--- config.mk ---
export PLATFORM = asap7
export DESIGN_NAME = stream_src
export DESIGN_NICKNAME = d
export VERILOG_FILES = /design/src/rtl/stream_src_pkg.sv /design/src/rtl/stream_src_lane.sv /design/src/rtl/stream_src.sv
export SDC_FILE = /design/constraint.sdc
export NUM_CORES = 1
export LEC_CHECK = 0
export BUFFER_PORTS_ARGS = -buffer_cell BUFx2_ASAP7_75t_R
export CAP_MARGIN = 20
export CORE_ASPECT_RATIO = 1.2
export CORE_UTILIZATION = 45
export CORNER = TC
export CTS_BUF_LIST = BUFx4_ASAP7_75t_R
export DETAILED_ROUTE_END_ITERATION = 6
export GPL_TIMING_DRIVEN = 0
export PLACE_DENSITY = 0.79
export SLEW_MARGIN = 20
export SYNTH_ARGS = -nofsm -noshare
export SYNTH_HDL_FRONTEND = slang
export SYNTH_SLANG_ARGS = --single-unit
export TNS_END_PERCENT = 10
--- constraint.sdc ---
# times in ps, capacitances in fF
create_clock -name ap_clk -period 400 [get_ports ap_clk]
set_clock_uncertainty 5 [all_clocks]
set_input_delay 0 -clock ap_clk [delete_from_list [all_inputs] [get_ports ap_clk]]
set_output_delay 0 -clock ap_clk [all_outputs]
set_load 2 [all_outputs]
--- src/rtl/stream_src_pkg.sv ---
// Shared types and constants for the stream_src test-pattern generator.
// Holds the FSM state encoding and the LFSR step used by every lane.
package stream_src_pkg;

  typedef enum logic [2:0] {
    S_IDLE,
    S_LOAD,
    S_START,
    S_RUN,
    S_FIN
  } state_t;

  localparam logic [31:0] LFSR_TAPS      = 32'h8020_0003;
  localparam logic [31:0] LFSR_SEED_BASE = 32'hACE1_0000;

  // Right-shifting Galois form: bit 0 falling out feeds the tap mask back in.
  function automatic logic [31:0] lfsr_step(input logic [31:0] s);
    return (s >> 1) ^ (s[0] ? LFSR_TAPS : 32'h0);
  endfunction

endpackage

--- src/rtl/stream_src_lane.sv ---
// One ap_fifo-style read lane: presents a generated word stream of
// WORDS_PER_EXE words per execution, restarted by a one-cycle load.
module stream_src_lane
  import stream_src_pkg::*;
#(
  parameter int LANE_ID       = 0,
  parameter int DATA_W        = 32,
  parameter int WORDS_PER_EXE = 1024,
  parameter int PATTERN       = 0
) (
  input  logic              clk,
  input  logic              rst_n,
  input  logic              load,
  input  logic [5:0]        exe_cnt,
  input  logic              read,
  output logic [DATA_W-1:0] dout,
  output logic              empty_n,
  output logic              underrun_err
);

  localparam logic [31:0] SEED = LFSR_SEED_BASE + 32'(LANE_ID);
  localparam logic [15:0] LAST = 16'(WORDS_PER_EXE - 1);

  function automatic logic [DATA_W-1:0] make_word(input logic [5:0]  exe,
                                                  input logic [15:0] idx,
                                                  input logic [31:0] lfsr);
    logic [31:0] raw;
    if (PATTERN == 1) raw = lfsr;
    else              raw = {8'(LANE_ID), 2'b00, exe, idx};
    return DATA_W'(raw);
  endfunction

  logic [15:0]       idx_q, idx_d, idx_nxt;
  logic [31:0]       lfsr_q, lfsr_d, lfsr_nxt;
  logic [5:0]        exe_q, exe_d;
  logic [DATA_W-1:0] dout_q, dout_d;
  logic              empty_n_q, empty_n_d;
  logic              underrun_q, underrun_d;
  logic              pop;

  // The next word is prepared at pop time so dout is always a registered value.
  always_comb begin
    idx_d      = idx_q;
    lfsr_d     = lfsr_q;
    exe_d      = exe_q;
    dout_d     = dout_q;
    empty_n_d  = empty_n_q;
    underrun_d = underrun_q | (read & ~empty_n_q);
    pop        = read & empty_n_q;
    idx_nxt    = idx_q + 16'd1;
    lfsr_nxt   = lfsr_step(lfsr_q);
    if (load) begin
      idx_d     = 16'd0;
      lfsr_d    = SEED;
      exe_d     = exe_cnt;
      empty_n_d = 1'b1;
      dout_d    = make_word(exe_cnt, 16'd0, SEED);
    end else if (pop) begin
      idx_d     = idx_nxt;
      lfsr_d    = lfsr_nxt;
      empty_n_d = (idx_q != LAST);
      dout_d    = make_word(exe_q, idx_nxt, lfsr_nxt);
    end
  end

  always_ff @(posedge clk or negedge rst_n) begin
    if (!rst_n) begin
      idx_q      <= '0;
      lfsr_q     <= '0;
      exe_q      <= '0;
      dout_q     <= '0;
      empty_n_q  <= 1'b0;
      underrun_q <= 1'b0;
    end else begin
      idx_q      <= idx_d;
      lfsr_q     <= lfsr_d;
      exe_q      <= exe_d;
      dout_q     <= dout_d;
      empty_n_q  <= empty_n_d;
      underrun_q <= underrun_d;
    end
  end

  assign dout         = dout_q;
  assign empty_n      = empty_n_q;
  assign underrun_err = underrun_q;

endmodule

--- src/rtl/stream_src.sv ---
// Drives an HLS kernel's ap_ctrl handshake for NUM_EXE executions and feeds
// its N_LANES ap_fifo inputs with counter or LFSR test words.
module stream_src
  import stream_src_pkg::*;
#(
  parameter int N_LANES       = 4,
  parameter int DATA_W        = 32,
  parameter int WORDS_PER_EXE = 1024,
  parameter int NUM_EXE       = 2,
  parameter int PATTERN       = 0
) (
  input  logic                      ap_clk,
  input  logic                      ap_rst_n,
  input  logic                      en,
  output logic                      ap_start,
  input  logic                      ap_ready,
  input  logic                      ap_done,
  output logic [N_LANES*DATA_W-1:0] D_in_dout,
  output logic [N_LANES-1:0]        D_in_empty_n,
  input  logic [N_LANES-1:0]        D_in_read,
  output logic [5:0]                exe_cnt,
  output logic                      all_done,
  output logic [N_LANES-1:0]        underrun_err
);

  localparam logic [5:0] LAST_EXE = 6'(NUM_EXE);

  state_t     state_q, state_d;
  logic       ap_start_q, ap_start_d;
  logic [5:0] exe_cnt_q, exe_cnt_d;
  logic       all_done_q, all_done_d;
  logic       finish_exe;
  logic       load;

  // A done seen together with ready in START closes the execution immediately.
  always_comb begin
    state_d    = state_q;
    exe_cnt_d  = exe_cnt_q;
    all_done_d = all_done_q;
    finish_exe = 1'b0;
    case (state_q)
      S_IDLE:  if (en && (exe_cnt_q < LAST_EXE)) state_d = S_LOAD;
      S_LOAD:  state_d = S_START;
      S_START: if (ap_ready) begin
                 state_d    = S_RUN;
                 finish_exe = ap_done;
               end
      S_RUN:   finish_exe = ap_done;
      S_FIN:   state_d = S_FIN;
      default: state_d = S_IDLE;
    endcase
    if (finish_exe) begin
      exe_cnt_d = exe_cnt_q + 6'd1;
      if (exe_cnt_q + 6'd1 == LAST_EXE) begin
        state_d    = S_FIN;
        all_done_d = 1'b1;
      end else if (en) begin
        state_d = S_LOAD;
      end else begin
        state_d = S_IDLE;
      end
    end
    ap_start_d = (state_d == S_START);
  end

  always_ff @(posedge ap_clk or negedge ap_rst_n) begin
    if (!ap_rst_n) begin
      state_q    <= S_IDLE;
      ap_start_q <= 1'b0;
      exe_cnt_q  <= '0;
      all_done_q <= 1'b0;
    end else begin
      state_q    <= state_d;
      ap_start_q <= ap_start_d;
      exe_cnt_q  <= exe_cnt_d;
      all_done_q <= all_done_d;
    end
  end

  assign load     = (state_q == S_LOAD);
  assign ap_start = ap_start_q;
  assign exe_cnt  = exe_cnt_q;
  assign all_done = all_done_q;

  for (genvar k = 0; k < N_LANES; k++) begin : g_lane
    stream_src_lane #(
      .LANE_ID      (k),
      .DATA_W       (DATA_W),
      .WORDS_PER_EXE(WORDS_PER_EXE),
      .PATTERN      (PATTERN)
    ) u_lane (
      .clk         (ap_clk),
      .rst_n       (ap_rst_n),
      .load        (load),
      .exe_cnt     (exe_cnt_q),
      .read        (D_in_read[k]),
      .dout        (D_in_dout[k*DATA_W +: DATA_W]),
      .empty_n     (D_in_empty_n[k]),
      .underrun_err(underrun_err[k])
    );
  end

endmodule

==> After elaboration in Yosys (flattened, before gate mapping) <==
Index checks and enable logic that the tools add are counted.
{ "word_totals": {"ff_bits": 217} }
{ "classes": {"n_addsub": 5, "magnitude_cmp": 1, "n_eq_ne": 10, "muxes": 32, "bitwise": 16, "n_reduce_logical": 7} }
{ "op_table": {"columns": ["operator", "count"], "rows": [
  ["2-to-1 mux 32 bit", 8],
  ["2-to-1 mux 16 bit", 8],
  ["adder 16 x 1 -> 16 bit (second input constant)", 4],
  ["!= test 16 x 10 -> 1 bit (second input constant)", 4],
  ["one-hot mux 3 bit (5 select lines)", 1],
  ["2-to-1 mux 3 bit", 4],
  ["2-to-1 mux 1 bit", 10],
  ["== test 3 x 2 -> 1 bit (second input constant)", 3],
  ["bitwise AND 1 bit", 8],
  ["nonzero test 2 bit", 4],
  ["adder 6 x 1 -> 6 bit (second input constant)", 1],
  ["== test 6 x 2 -> 1 bit (second input constant)", 1],
  ["less-than comparator 6 x 2 -> 1 bit (second input constant)", 1],
  ["NOT 1 bit", 4],
  ["bitwise OR 1 bit", 4],
  ["== test 3 x 1 -> 1 bit (second input constant)", 1],
  ["== test 3 bit (second input constant)", 1],
  ["zero test 3 bit", 1],
  ["one-hot mux 1 bit (2 select lines)", 1],
  ["AND reduction 2 bit", 1],
  ["logical AND 1 bit", 1]
]} }

==> Longest topological paths before layout <==
Gate-level depths: netlist (run 1).
{ "logic_depth": {"ltp_word": 6, "mapped_depth": 7} }

==> Hierarchy <==
Synthesis (run 1) repeated with hierarchy kept, for this count alone.
{ "hier_totals": {"hier_cells": 734, "area_unflattened_um2": 103.445} }
{ "modules_own_cells": {"columns": ["mod", "instances", "cells_per_inst", "area_per_inst_um2", "seq_area_each_um2"], "rows": [
  ["stream_src_lane (g_lane[1].u_lane ...)", 2, 169, 23.984, 11.751],
  ["stream_src_lane (g_lane[3].u_lane)", 1, 176, 24.567, 11.751],
  ["stream_src_lane (g_lane[0].u_lane)", 1, 167, 22.905, 11.372],
  ["stream_src", 1, 53, 8.004, 4.170]
]} }

==> Least setup slack after synthesis (run 1) <==
OpenSTA, ideal clock, no wires.
{ "synth_path": {"kind": "flip-flop to flip-flop", "start": "reg g_lane[2].u_lane.idx_q[0]", "end": "reg g_lane[2].u_lane.idx_q[12]", "setup_ps": 18.5, "arrival_ps": 287.6, "path_slack_ps": 88.9, "path_stages_with_launch": 8, "period_less_slack_ps": 311.1, "cell_sequence": "DFFASRHQNx1 -> BUFx6f -> OR5x1 -> OR5x1 -> BUFx6f -> OR4x1 -> XNOR2x1 -> AND2x4"} }
{ "synth_between": {"elab_chain_cells": 3} }
{ "synth_lines": {"columns": ["item", "line_no", "text"], "rows": [
  ["from (decl)", "stream_src_lane.sv:33", "logic [15:0] idx_q, idx_d, idx_nxt;"],
  ["from (signal assigned)", "stream_src_lane.sv:75", "idx_q <= idx_d;"],
  ["adder 16 x 1 -> 16 bit", "stream_src_lane.sv:50", "idx_nxt = idx_q + 16'd1;"],
  ["2-to-1 mux 16 bit", "stream_src_lane.sv:58", "end else if (pop) begin"],
  ["2-to-1 mux 16 bit", "stream_src_lane.sv:52", "if (load) begin"]
]} }
No other way between the ends. The select of a mux whose other input is x is not followed.
A chain may end at the register's enable or synchronous reset.

==> Worst setup path in the final report (run 1) <==
{ "layout_path": {"start": "reg state_q[2]", "end": "reg g_lane[2].u_lane.idx_q[9]"} }
{ "layout_between": {"elab_chain_cells": 2, "elab_cells_between_ends": 3} }
{ "layout_lines": {"columns": ["item", "line_no", "text"], "rows": [
  ["from (decl)", "stream_src.sv:28", "state_t state_q, state_d;"],
  ["from (signal assigned)", "stream_src.sv:73", "state_q <= state_d;"],
  ["== test 3 x 1 -> 1 bit (*)", "stream_src.sv:80", "assign load = (state_q == S_LOAD);"],
  ["2-to-1 mux 16 bit or nonzero test 2 bit (tied branches)", null, null]
]} }
Every way passes the cells marked *; elsewhere a longest branch is shown, timed or not.

==> metrics, run 1 <==
outcome complete, no violations; H-tree Lvls 4; Filler cells 1,016; clock-pin slew on the worst setup and hold paths 19 ps; Adder-Cell Fraction of Synth Area 0%; Post-CTS Setup Inserts 0; critical path capture point type flip-flop; Layout area overhead 27.8%; WL M2 602 µm; cell area after synthesis 86.0 µm²; post_cts resized 0; Setup CP Type flip-flop to flip-flop; most frequent cell after synthesis INVx1; fmax 3.02 GHz; M3 wire length 924 µm; Starting DRT DRC Count 220; core area 187 µm²; ANT nets after route 0; DR top layer M5; Site Rows 55; Cells after Synth 622; post-synth top area share 51.1%; grt ovf 0; Clock Path Buffers 2; Hold Crit Class primary input to asynchronous set/reset pin; power per cell area 7140 nW/µm²; RSZ-0062 raised after global routing no; ant diodes 0; period utilisation layout 82.8%; XOR/XNOR Fraction of Synth Area 4.32%; CTS tree done; Slew Limit Fails 0; TritonCTS buffer count 17; Initial Utilization 46.0%; die footprint 251 µm²; Slew @ Worst Pin 135 ps; Via Count 6,271; die height 17.1 µm; critical path startpoint category flip-flop; post-synth cell types 31; detailed-route DRC error count 0; largest family of logic cells by synthesized area simple AND/OR/NAND/NOR gates; Mean Syn Cell Area 0.138 µm²; first-pass GRT wire length 2890 µm; FF+latch count, synth 116; ys async rst share 100%; multi-input gate area in the final layout 31.8 µm²; num ports 153; gr usage total 8.90%; CP max FO 10; LEAKAGE 87.3 nW; data arrival time at the worst-slack endpoint 381 ps; Worst EP required 449 ps; Tot Pwr 0.000785 W; Peak VDD IR 2.51 mV; Clk Latency, worst-skew pair 74 ps; Yosys top cell by area DFFASRHQNx1; final hold vios 0; register area 44.0 µm²; pin count of the biggest net entering global routing 49; Synth top cells by count 121 x INVx1, 116 x DFFASRHQNx1, 62 x BUFx2; port bufs 116; main flop type after synthesis DFFASRHQNx1; CTS Sinks 116; Final GP Congestion 0.528; DP HPWL 1350 µm; sequential share of the synthesized area 51.1%; setup TNS 0 ps; M4 routed WL 184 µm; hold_buf cts 30; minimum clock period 331 ps; number of synthesis warnings 1; vias per std cell 5.92; Die W 14.6 µm; top post-synthesis cells by area DFFASRHQNx1 51%, INVx1 6.2%, BUFx2 5.3%; nets 948; Simple-Gate Fraction of Synth Area 23.6%; number of global-route vias before repair 6,025; ratio of cells with drive above 1 in the final layout 32.8%; relative slew slack 57.7%; First-pass DRT Iterations 4; root buf cell BUFx4; final wirelength 1780 µm; Compound-Gate Fraction of Synth Area 8.97%; Max Cap Violations 0; DR WL/cell 1.68 µm; setup violators final 0
[power by group]
| group | total, W | switching (W) | internal [W] |
|---|---|---|---|
| registers | 0.000338 | 0.0000505 | 0.000288 |
| logic | 0.000229 | 0.000112 | 0.000117 |
| clock network | 0.000218 | 0.000123 | 0.0000949 |
| total | 0.000785 | 0.000285 | 0.000500 |
[cell type report]
| class | count | share of cell area, % |
|---|---|---|
| Buffer | 65 | 4.45 |
| Clock buffer | 20 | 1.86 |
| Clock inverter | 10 | 0.544 |
| Inverter | 121 | 4.81 |
| Multi-Input combinational cell | 318 | 28.9 |
| Sequential cell | 116 | 40.0 |
| Tap cell | 110 | 2.92 |
| Tie cell | 152 | 6.05 |
| Timing Repair Buffer | 148 | 10.5 |
[kinds of logic after synthesis]
group	Yosys count
AND/OR/NAND/NOR	220
buffers and inverters	186
flip-flops	116
AO/OA/AOI/OAI	75
XOR/XNOR	23
other	2
[routing by layer]
| layer | vias up | GRT usage [%] |
|---|---|---|
| M4 | 108 | 3.50 |
| M1 | 2429 | - |
| M2 | 3336 | 18.8 |
| M3 | 398 | 18.5 |
| M6 | 0 | 0 |
| M7 | - | 0 |
| M5 | 0 | 2.82 |
[registers in the layout, indices dropped and copies added (netlist names)]
signal and count:
ap_start 1, state_q 3, all_done 1, g_lane.u_lane.dout 31, g_lane.u_lane.empty_n 4, g_lane.u_lane.exe_q 6, g_lane.u_lane.idx_q 60, exe_cnt 6
g_lane.u_lane.underrun_err 4
[worst max-delay path, stage by stage (launching register included)]
cell         delay (ps)
DFFASRHQNx1          80
AND2x2               46
NAND2x1              21
BUFx2                37
BUFx2                41
BUFx2                46
OA21x2               31
[per-stage QoR]
| stage | setup WS [ps] | area [µm²] | std cells | util [%] | hold WS (ps) |
|---|---|---|---|---|---|
| 2_1_floorplan | 88.9 | 92.6 | 772 | - | -26.2 |
| 3_3_place_gp | 74.5 | 104 | 998 | 55.8 | 21.6 |
| 3_5_place_dp | 71.9 | 105 | 1000 | 56.3 | 11.9 |
| 4_1_cts | 68.4 | 110 | 1060 | 58.9 | 6.26 |
| 5_1_grt | 56.2 | 110 | 1060 | 58.9 | 4.65 |
| 6_report | 68.8 | 110 | 1060 | 58.9 | 8.20 |
[final timing paths]
check	to	from	cells past startpoint	slack, ps
setup / recovery	g_lane[2].u_lane.idx_q[9]$_DFFE_PN0P_	state_q[2]$_DFF_PN0_	6	69
hold / removal	g_lane[1].u_lane.idx_q[8]$_DFFE_PN0P_	ap_rst_n	5	8
setup reg to reg	g_lane[2].u_lane.idx_q[9]$_DFFE_PN0P_	state_q[2]$_DFF_PN0_	6	69
hold reg to reg	g_lane[1].u_lane.dout[24]$_DFFE_PN0P_	g_lane[1].u_lane.dout[24]$_DFFE_PN0P_	1	50
max in group asynchronous	g_lane[2].u_lane.idx_q[11]$_DFFE_PN0P_	ap_rst_n	6	269
min in group ap_clk	g_lane[2].u_lane.idx_q[0]$_DFFE_PN0P_	D_in_read[2]	6	8
[layout by cell type, fill, tap and decap left out, drive strengths merged, types with 3 or more instances in the layout]
cell and count:
BUF 233, INV 131, DFFASRHQN 116, TIEHI 116, AND3 50, NAND2 37
TIELO 36, AO21 35, NOR2 30, OR3 26, XNOR2 23, OR4 22
AND2 21, OAI21 18, OR5 11, OR2 11, OA21 9, AND4 8
OA211 6, AOI21 3
(Power assumes the default switching activity.)
==> run 2: changes to the inputs <==
Clock period 400 ps to 325 ps, I/O delays scaled along.
==> metrics, run 2 (synthesized netlist as in run 1, its figures left out) <==
crit path cell chain OR5x1 -> OR4x1 -> BUFx6f -> OR4x1 -> XNOR2x2 -> AND2x2; root buf cell BUFx4; number of global-route vias before repair 6,028 (+0.050%); most common cell after layout, fill and taps aside BUFx2; detailed-route DRC error count 0 (unchanged); most frequent cells in the layout 206 x BUFx2, 121 x INVx1, 116 x DFFASRHQNx1, 116 x TIEHIx1, 49 x AND3x1; Max Cap Violations 0 (unchanged); First-pass DRT Iterations 3 (-1); die footprint 251 µm² (unchanged); final wirelength 1790 µm (+0.28%); Setup CP Type flip-flop to flip-flop; total placed cells including tap cells 1,000 (unchanged); critical path's slowest cell DFFASRHQNx1; max reg flops 60 (unchanged); Layout area overhead 28.4%; gr usage total 8.91% (about the same); M4 routed WL 190 µm (+3.3%); pin count of the biggest net entering global routing 49 (unchanged); critical path startpoint category flip-flop; setup violators final 0 (unchanged); data arrival time at the worst-slack endpoint 367 ps (-14 ps); core area 187 µm² (unchanged); Buf+Inv Stages, Crit Path 1 (-2); power per cell area 8780 nW/µm² (+23%); period utilisation layout 97.8% (+15 points); ratio of cells with drive above 1 in the final layout 33.1% (+0.28 points); critical path capture point type flip-flop; CP top delay family simple AND/OR/NAND/NOR gates; RSZ-0062 raised after global routing yes; Slew @ Worst Pin 137 ps (+1.92 ps); Via Count 6,319 (+0.77%); outcome complete, no violations; Top cell by count, worst path OR4x1; Final Util 59.1% (+0.26 points); Die W 14.6 µm (unchanged); clock-pin slew on the worst setup and hold paths 20 ps (about the same); ant diodes 0 (unchanged); first-pass GRT wire length 2890 µm (about the same); H-tree Lvls 4 (unchanged); die height 17.1 µm (unchanged); CTS tree done; port bufs 116 (unchanged); DP HPWL 1350 µm (unchanged); Worst EP required 374 ps (-75 ps); LEAKAGE 88.4 nW (+1.3%); vias per std cell 5.94 (+0.39%); WL M2 601 µm (-0.17%); grt ovf 0 (unchanged); Hold Crit Class primary input to flip-flop; Initial Utilization 46.0% (unchanged); dpl ws -3.06 ps (-75.0 ps); Final GP Congestion 0.528 (unchanged); worst hold slack 8.43 ps (+0.230 ps); CP max FO 10 (unchanged); num ports 153 (unchanged); Peak VDD IR 3.11 mV (+24%); minimum clock period 318 ps (-13.5 ps); Most flops, register g_lane.u_lane.idx_q; CTS Sinks 116 (unchanged); Site Rows 55 (unchanged); Slew Limit Fails 0 (unchanged); Clk Latency, worst-skew pair 74 ps (about the same); relative slew slack 57.1% (-0.60 points); critical path's largest stage delay 74 ps (-6 ps); M3 wire length 927 µm (+0.32%); Starting DRT DRC Count 192 (-13%); filler-free cell count of the finished design 1,064 (+0.38%); DR WL/cell 1.68 µm (about the same); nets 952 (+0.42%); fmax 3.15 GHz (+4.2%); ANT nets after route 0 (unchanged); Clock Path Buffers 2 (unchanged); final hold vios 0 (unchanged); post-route setup slack 7.26 ps (-61.5 ps); TritonCTS buffer count 17 (unchanged)
[run 2: worst paths after layout]
kind | startpoint | endpoint | slack [ps] | depth (start not counted)
worst max register to register | g_lane[3].u_lane.idx_q[3]$_DFFE_PN0P_ | g_lane[3].u_lane.dout[15]$_DFFE_PN0P_ | 7 | 6
worst min register to register | g_lane[1].u_lane.dout[24]$_DFFE_PN0P_ | g_lane[1].u_lane.dout[24]$_DFFE_PN0P_ | 50 | 1
worst min-delay path | D_in_read[2] | g_lane[2].u_lane.idx_q[0]$_DFFE_PN0P_ | 8 | 6
min in group asynchronous | ap_rst_n | g_lane[1].u_lane.idx_q[8]$_DFFE_PN0P_ | 9 | 5
worst max-delay path | g_lane[3].u_lane.idx_q[3]$_DFFE_PN0P_ | g_lane[3].u_lane.dout[15]$_DFFE_PN0P_ | 7 | 6
max in group asynchronous | ap_rst_n | g_lane[2].u_lane.idx_q[4]$_DFFE_PN0P_ | 196 | 6
[run 2: where the power goes]
part	switching, W	total (W)	internal (W)
clock network	0.000151	0.000268	0.000117
registers	0.0000616	0.000416	0.000354
logic	0.000140	0.000287	0.000147
[run 2: per-layer routing]
layer / part of all wire [%] / track usage (%) / vias to the layer above
M1: - / - / 2436
M2: 34 / 18.8 / 3364
M3: 52 / 18.5 / 416
M4: 11 / 3.50 / 103
M5: 3.9 / 2.82 / 0
M6: 0 / 0 / 0
M7: 0 / 0 / -
[run 2: cell type report]
class	instances	area, µm²
Fill cell	1011	76.4
Buffer	65	4.97
Sequential cell	116	44.0
Tie cell	152	6.65
Clock buffer	20	2.04
Tap cell	110	3.21
Multi-Input combinational cell	318	31.8
Inverter	121	5.29
Timing Repair Buffer	152	11.9
Clock inverter	10	0.598
[run 2: repair_timing]
| item | CTS | global route |
|---|---|---|
| pin swaps | 0 | 5 |
| setup buffers | 0 | 4 |
| hold buffers | 30 | 0 |
| endpoints found under the setup margin | 12 | 13 |
| resized for setup | 2 | 1 |
| hold endpoints to repair | 153 | 0 |
[run 2: through the flow]
| step | instance area, µm² | setup TNS, ps | total power [W] |
|---|---|---|---|
| after floorplan | 92.6 | 0 | 0.000614 |
| after global placement | 104 | -0.587 | 0.000696 |
| after detailed placement | 105 | -13.2 | 0.000703 |
| after CTS | 110 | 0 | 0.000972 |
| after global routing | 110 | -0.312 | 0.00101 |
| final | 110 | 0 | 0.000970 |
[run 2: worst register-to-register path, delay by kind of cell, from the launching register on]
| kind | cells | stage delay, ps |
|---|---|---|
| buffers and inverters | 1 | 26 |
| DFF | 1 | 74 |
| xor gates and xnor gates | 1 | 30 |
| and+or+nand+nor | 4 | 165 |
==> run 3: changes to the inputs <==
Settings changed: PLACE_DENSITY 0.79 to 0.69, SLEW_MARGIN 20 to unset.
==> metrics, run 3 (synthesized netlist as in run 1, its figures left out) <==
outcome complete, no violations; max reg flops 60 (unchanged); DR WL/cell 1.66 µm (-0.93%); min-delay src D_in_read[2]; worst r2r path cells 6 (unchanged); critical path startpoint category flip-flop; core area 187 µm² (unchanged); Min-Delay Endpoint g_lane[2].u_lane.idx_q[0]$_DFFE_PN0P_; setup violators final 0 (unchanged); sequential power share 42.6% (-0.3 points); TritonCTS buffer count 17 (unchanged); clock-pin slew on the worst setup and hold paths 22 ps (+2 ps); Most flops, register g_lane.u_lane.idx_q; H-tree Lvls 4 (unchanged); multi-input gate area in the final layout 31.8 µm² (-0.18%); minimum clock period 324 ps (+5.78 ps); final hold vios 0 (unchanged); number of global-route vias before repair 6,056 (+0.46%); vias per std cell 5.95 (+0.27%); combinational share of power 28.8% (-0.7 points); WL M2 618 µm (+2.8%); most common cell after layout, fill and taps aside BUFx2; P_int 0.000619 W (+0.13%); relative slew slack 43.4% (-14 points); ratio of cells with drive above 1 in the final layout 33.2% (+0.070 points); CTS Sinks 116 (unchanged); M4 routed WL 145 µm (-24%); Worst EP required 376 ps (+2 ps); hold path depth 6 (unchanged); P_sw 0.000358 W (+1.6%); Slew @ Worst Pin 181 ps (+43.9 ps); most frequent cells in the layout 207 x BUFx2, 121 x INVx1, 116 x DFFASRHQNx1, 116 x TIEHIx1, 49 x AND3x1; Final GP Congestion 0.532 (+0.68%); Clock Path Buffers 2 (unchanged); Site Rows 55 (unchanged); CTS tree done; Clock Power Share 28.6% (+1.0 points); Critical path origin g_lane[3].u_lane.idx_q[3]$_DFFE_PN0P_; final wirelength 1770 µm (-0.84%); critical path capture point type flip-flop; num ports 153 (unchanged); data arrival time at the worst-slack endpoint 374 ps (+8 ps); Via Count 6,342 (+0.36%); total placed cells including tap cells 1,000 (unchanged); R2R setup slack 1 ps (-6 ps); Filler cells 1,067 (+5.5%); worst reg2reg startpoint g_lane[3].u_lane.idx_q[3]$_DFFE_PN0P_; Slew Limit Fails 0 (unchanged); die footprint 251 µm² (unchanged); Layout area overhead 28.3% (about the same); Starting DRT DRC Count 125 (-35%); power per cell area 8850 nW/µm² (+0.75%); LEAKAGE 88.1 nW (-0.38%); Hold Crit Class primary input to flip-flop; nets 951 (-0.11%); Reg2Reg Capture Point g_lane[3].u_lane.dout[15]$_DFFE_PN0P_; Peak VDD IR 2.48 mV (-20%); M3 wire length 943 µm (+1.7%); root buf cell BUFx4; Max Cap Violations 0 (unchanged); Initial Utilization 46.0% (unchanged); die height 17.1 µm (unchanged); Die W 14.6 µm (unchanged); RSZ-0062 raised after global routing yes; switching share of power 36.6% (+0.34 points); ANT nets after route 0 (unchanged); filler-free cell count of the finished design 1,065 (+0.094%); first-pass GRT wire length 2870 µm (-0.69%); period utilisation layout 99.5% (+1.8 points); port bufs 116 (unchanged); pin count of the biggest net entering global routing 44 (-10%); register area 44.0 µm² (unchanged); Clk Latency, worst-skew pair 74 ps (about the same); gr usage total 8.78% (-0.13 points); First-pass DRT Iterations 3 (unchanged); grt ovf 0 (unchanged); fmax 3.09 GHz (-1.8%); CP max FO 10 (unchanged); detailed-route DRC error count 0 (unchanged); Setup CP Type flip-flop to flip-flop; Final Util 59.1% (about the same); DP HPWL 1340 µm (-0.56%); ant diodes 0 (unchanged)
[run 3: power groups by stage]
stage	Combinational (W)	Sequential [W]	Clock [W]
2_1_floorplan	0.000198	0.000415	0
3_3_place_gp	0.000271	0.000425	0
3_5_place_dp	0.000277	0.000424	0
4_1_cts	0.000282	0.000416	0.000285
5_1_grt	0.000297	0.000421	0.000296
6_report	0.000281	0.000416	0.000279
[run 3: through the flow]
stage	power, W	setup WS (ps)	instance area (µm²)	hold slack [ps]	setup TNS [ps]
after floorplan	0.000614	13.9	92.6	-26.2	0
after detailed placement	0.000702	1.51	105	14.0	0
final	0.000977	1.48	110	8.99	0
after global routing	0.00101	-5.34	110	5.96	-5.73
after global placement	0.000696	0.0668	104	21.8	0
after CTS	0.000983	-0.615	110	4.25	-0.615
[run 3: worst max-delay path by stage]
stage,end,slack [ps],cells past startpoint
final,g_lane[3].u_lane.dout[15]$_DFFE_PN0P_,1,6
after floorplan,g_lane[2].u_lane.idx_q[12]$_DFFE_PN0P_,14,7
after CTS,g_lane[3].u_lane.dout[15]$_DFFE_PN0P_,-0.6,6
after global placement,g_lane[2].u_lane.idx_q[3]$_DFFE_PN0P_,0.07,6
after global routing,g_lane[3].u_lane.dout[15]$_DFFE_PN0P_,-5,6
after detailed placement,g_lane[2].u_lane.idx_q[3]$_DFFE_PN0P_,2,6
[run 3: area by class of cell]
cell class	count	share of cell area [%]
clock inverter	12	0.727
multi-input combinational	318	28.8
sequential	116	39.8
inverter	121	4.80
buffer	65	4.50
timing repair buffer	151	10.6
clock buffer	20	1.85
tie	152	6.02
tap	110	2.91
[run 3: critical path, cell delays in order (launching register included)]
cell and delay (ps):
DFFASRHQNx1 73, OR5x1 61, OR4x1 50, BUFx6f 27, OR4x1 39, XNOR2x2 30
AND2x2 19
[run 3: repair_timing]
action / in CTS / in global routing
hold buffers: 31 / 0
pin swaps: 1 / 3
endpoints found under the hold margin: 121 / 0
gates cloned: 0 / 0
setup endpoints to repair: 13 / 27
gates resized for setup: 0 / 2
setup buffers: 1 / 1
[run 3: per-layer routing]
metal / global-route usage [%] / vias to the layer above / part of all wire [%]
M7: 0 / - / 0
M6: 0 / 0 / 0
M5: 2.82 / 0 / 3.7
M4: 3.18 / 105 / 8.2
M3: 18.8 / 332 / 53
M2: 18.0 / 3469 / 35
M1: - / 2436 / -
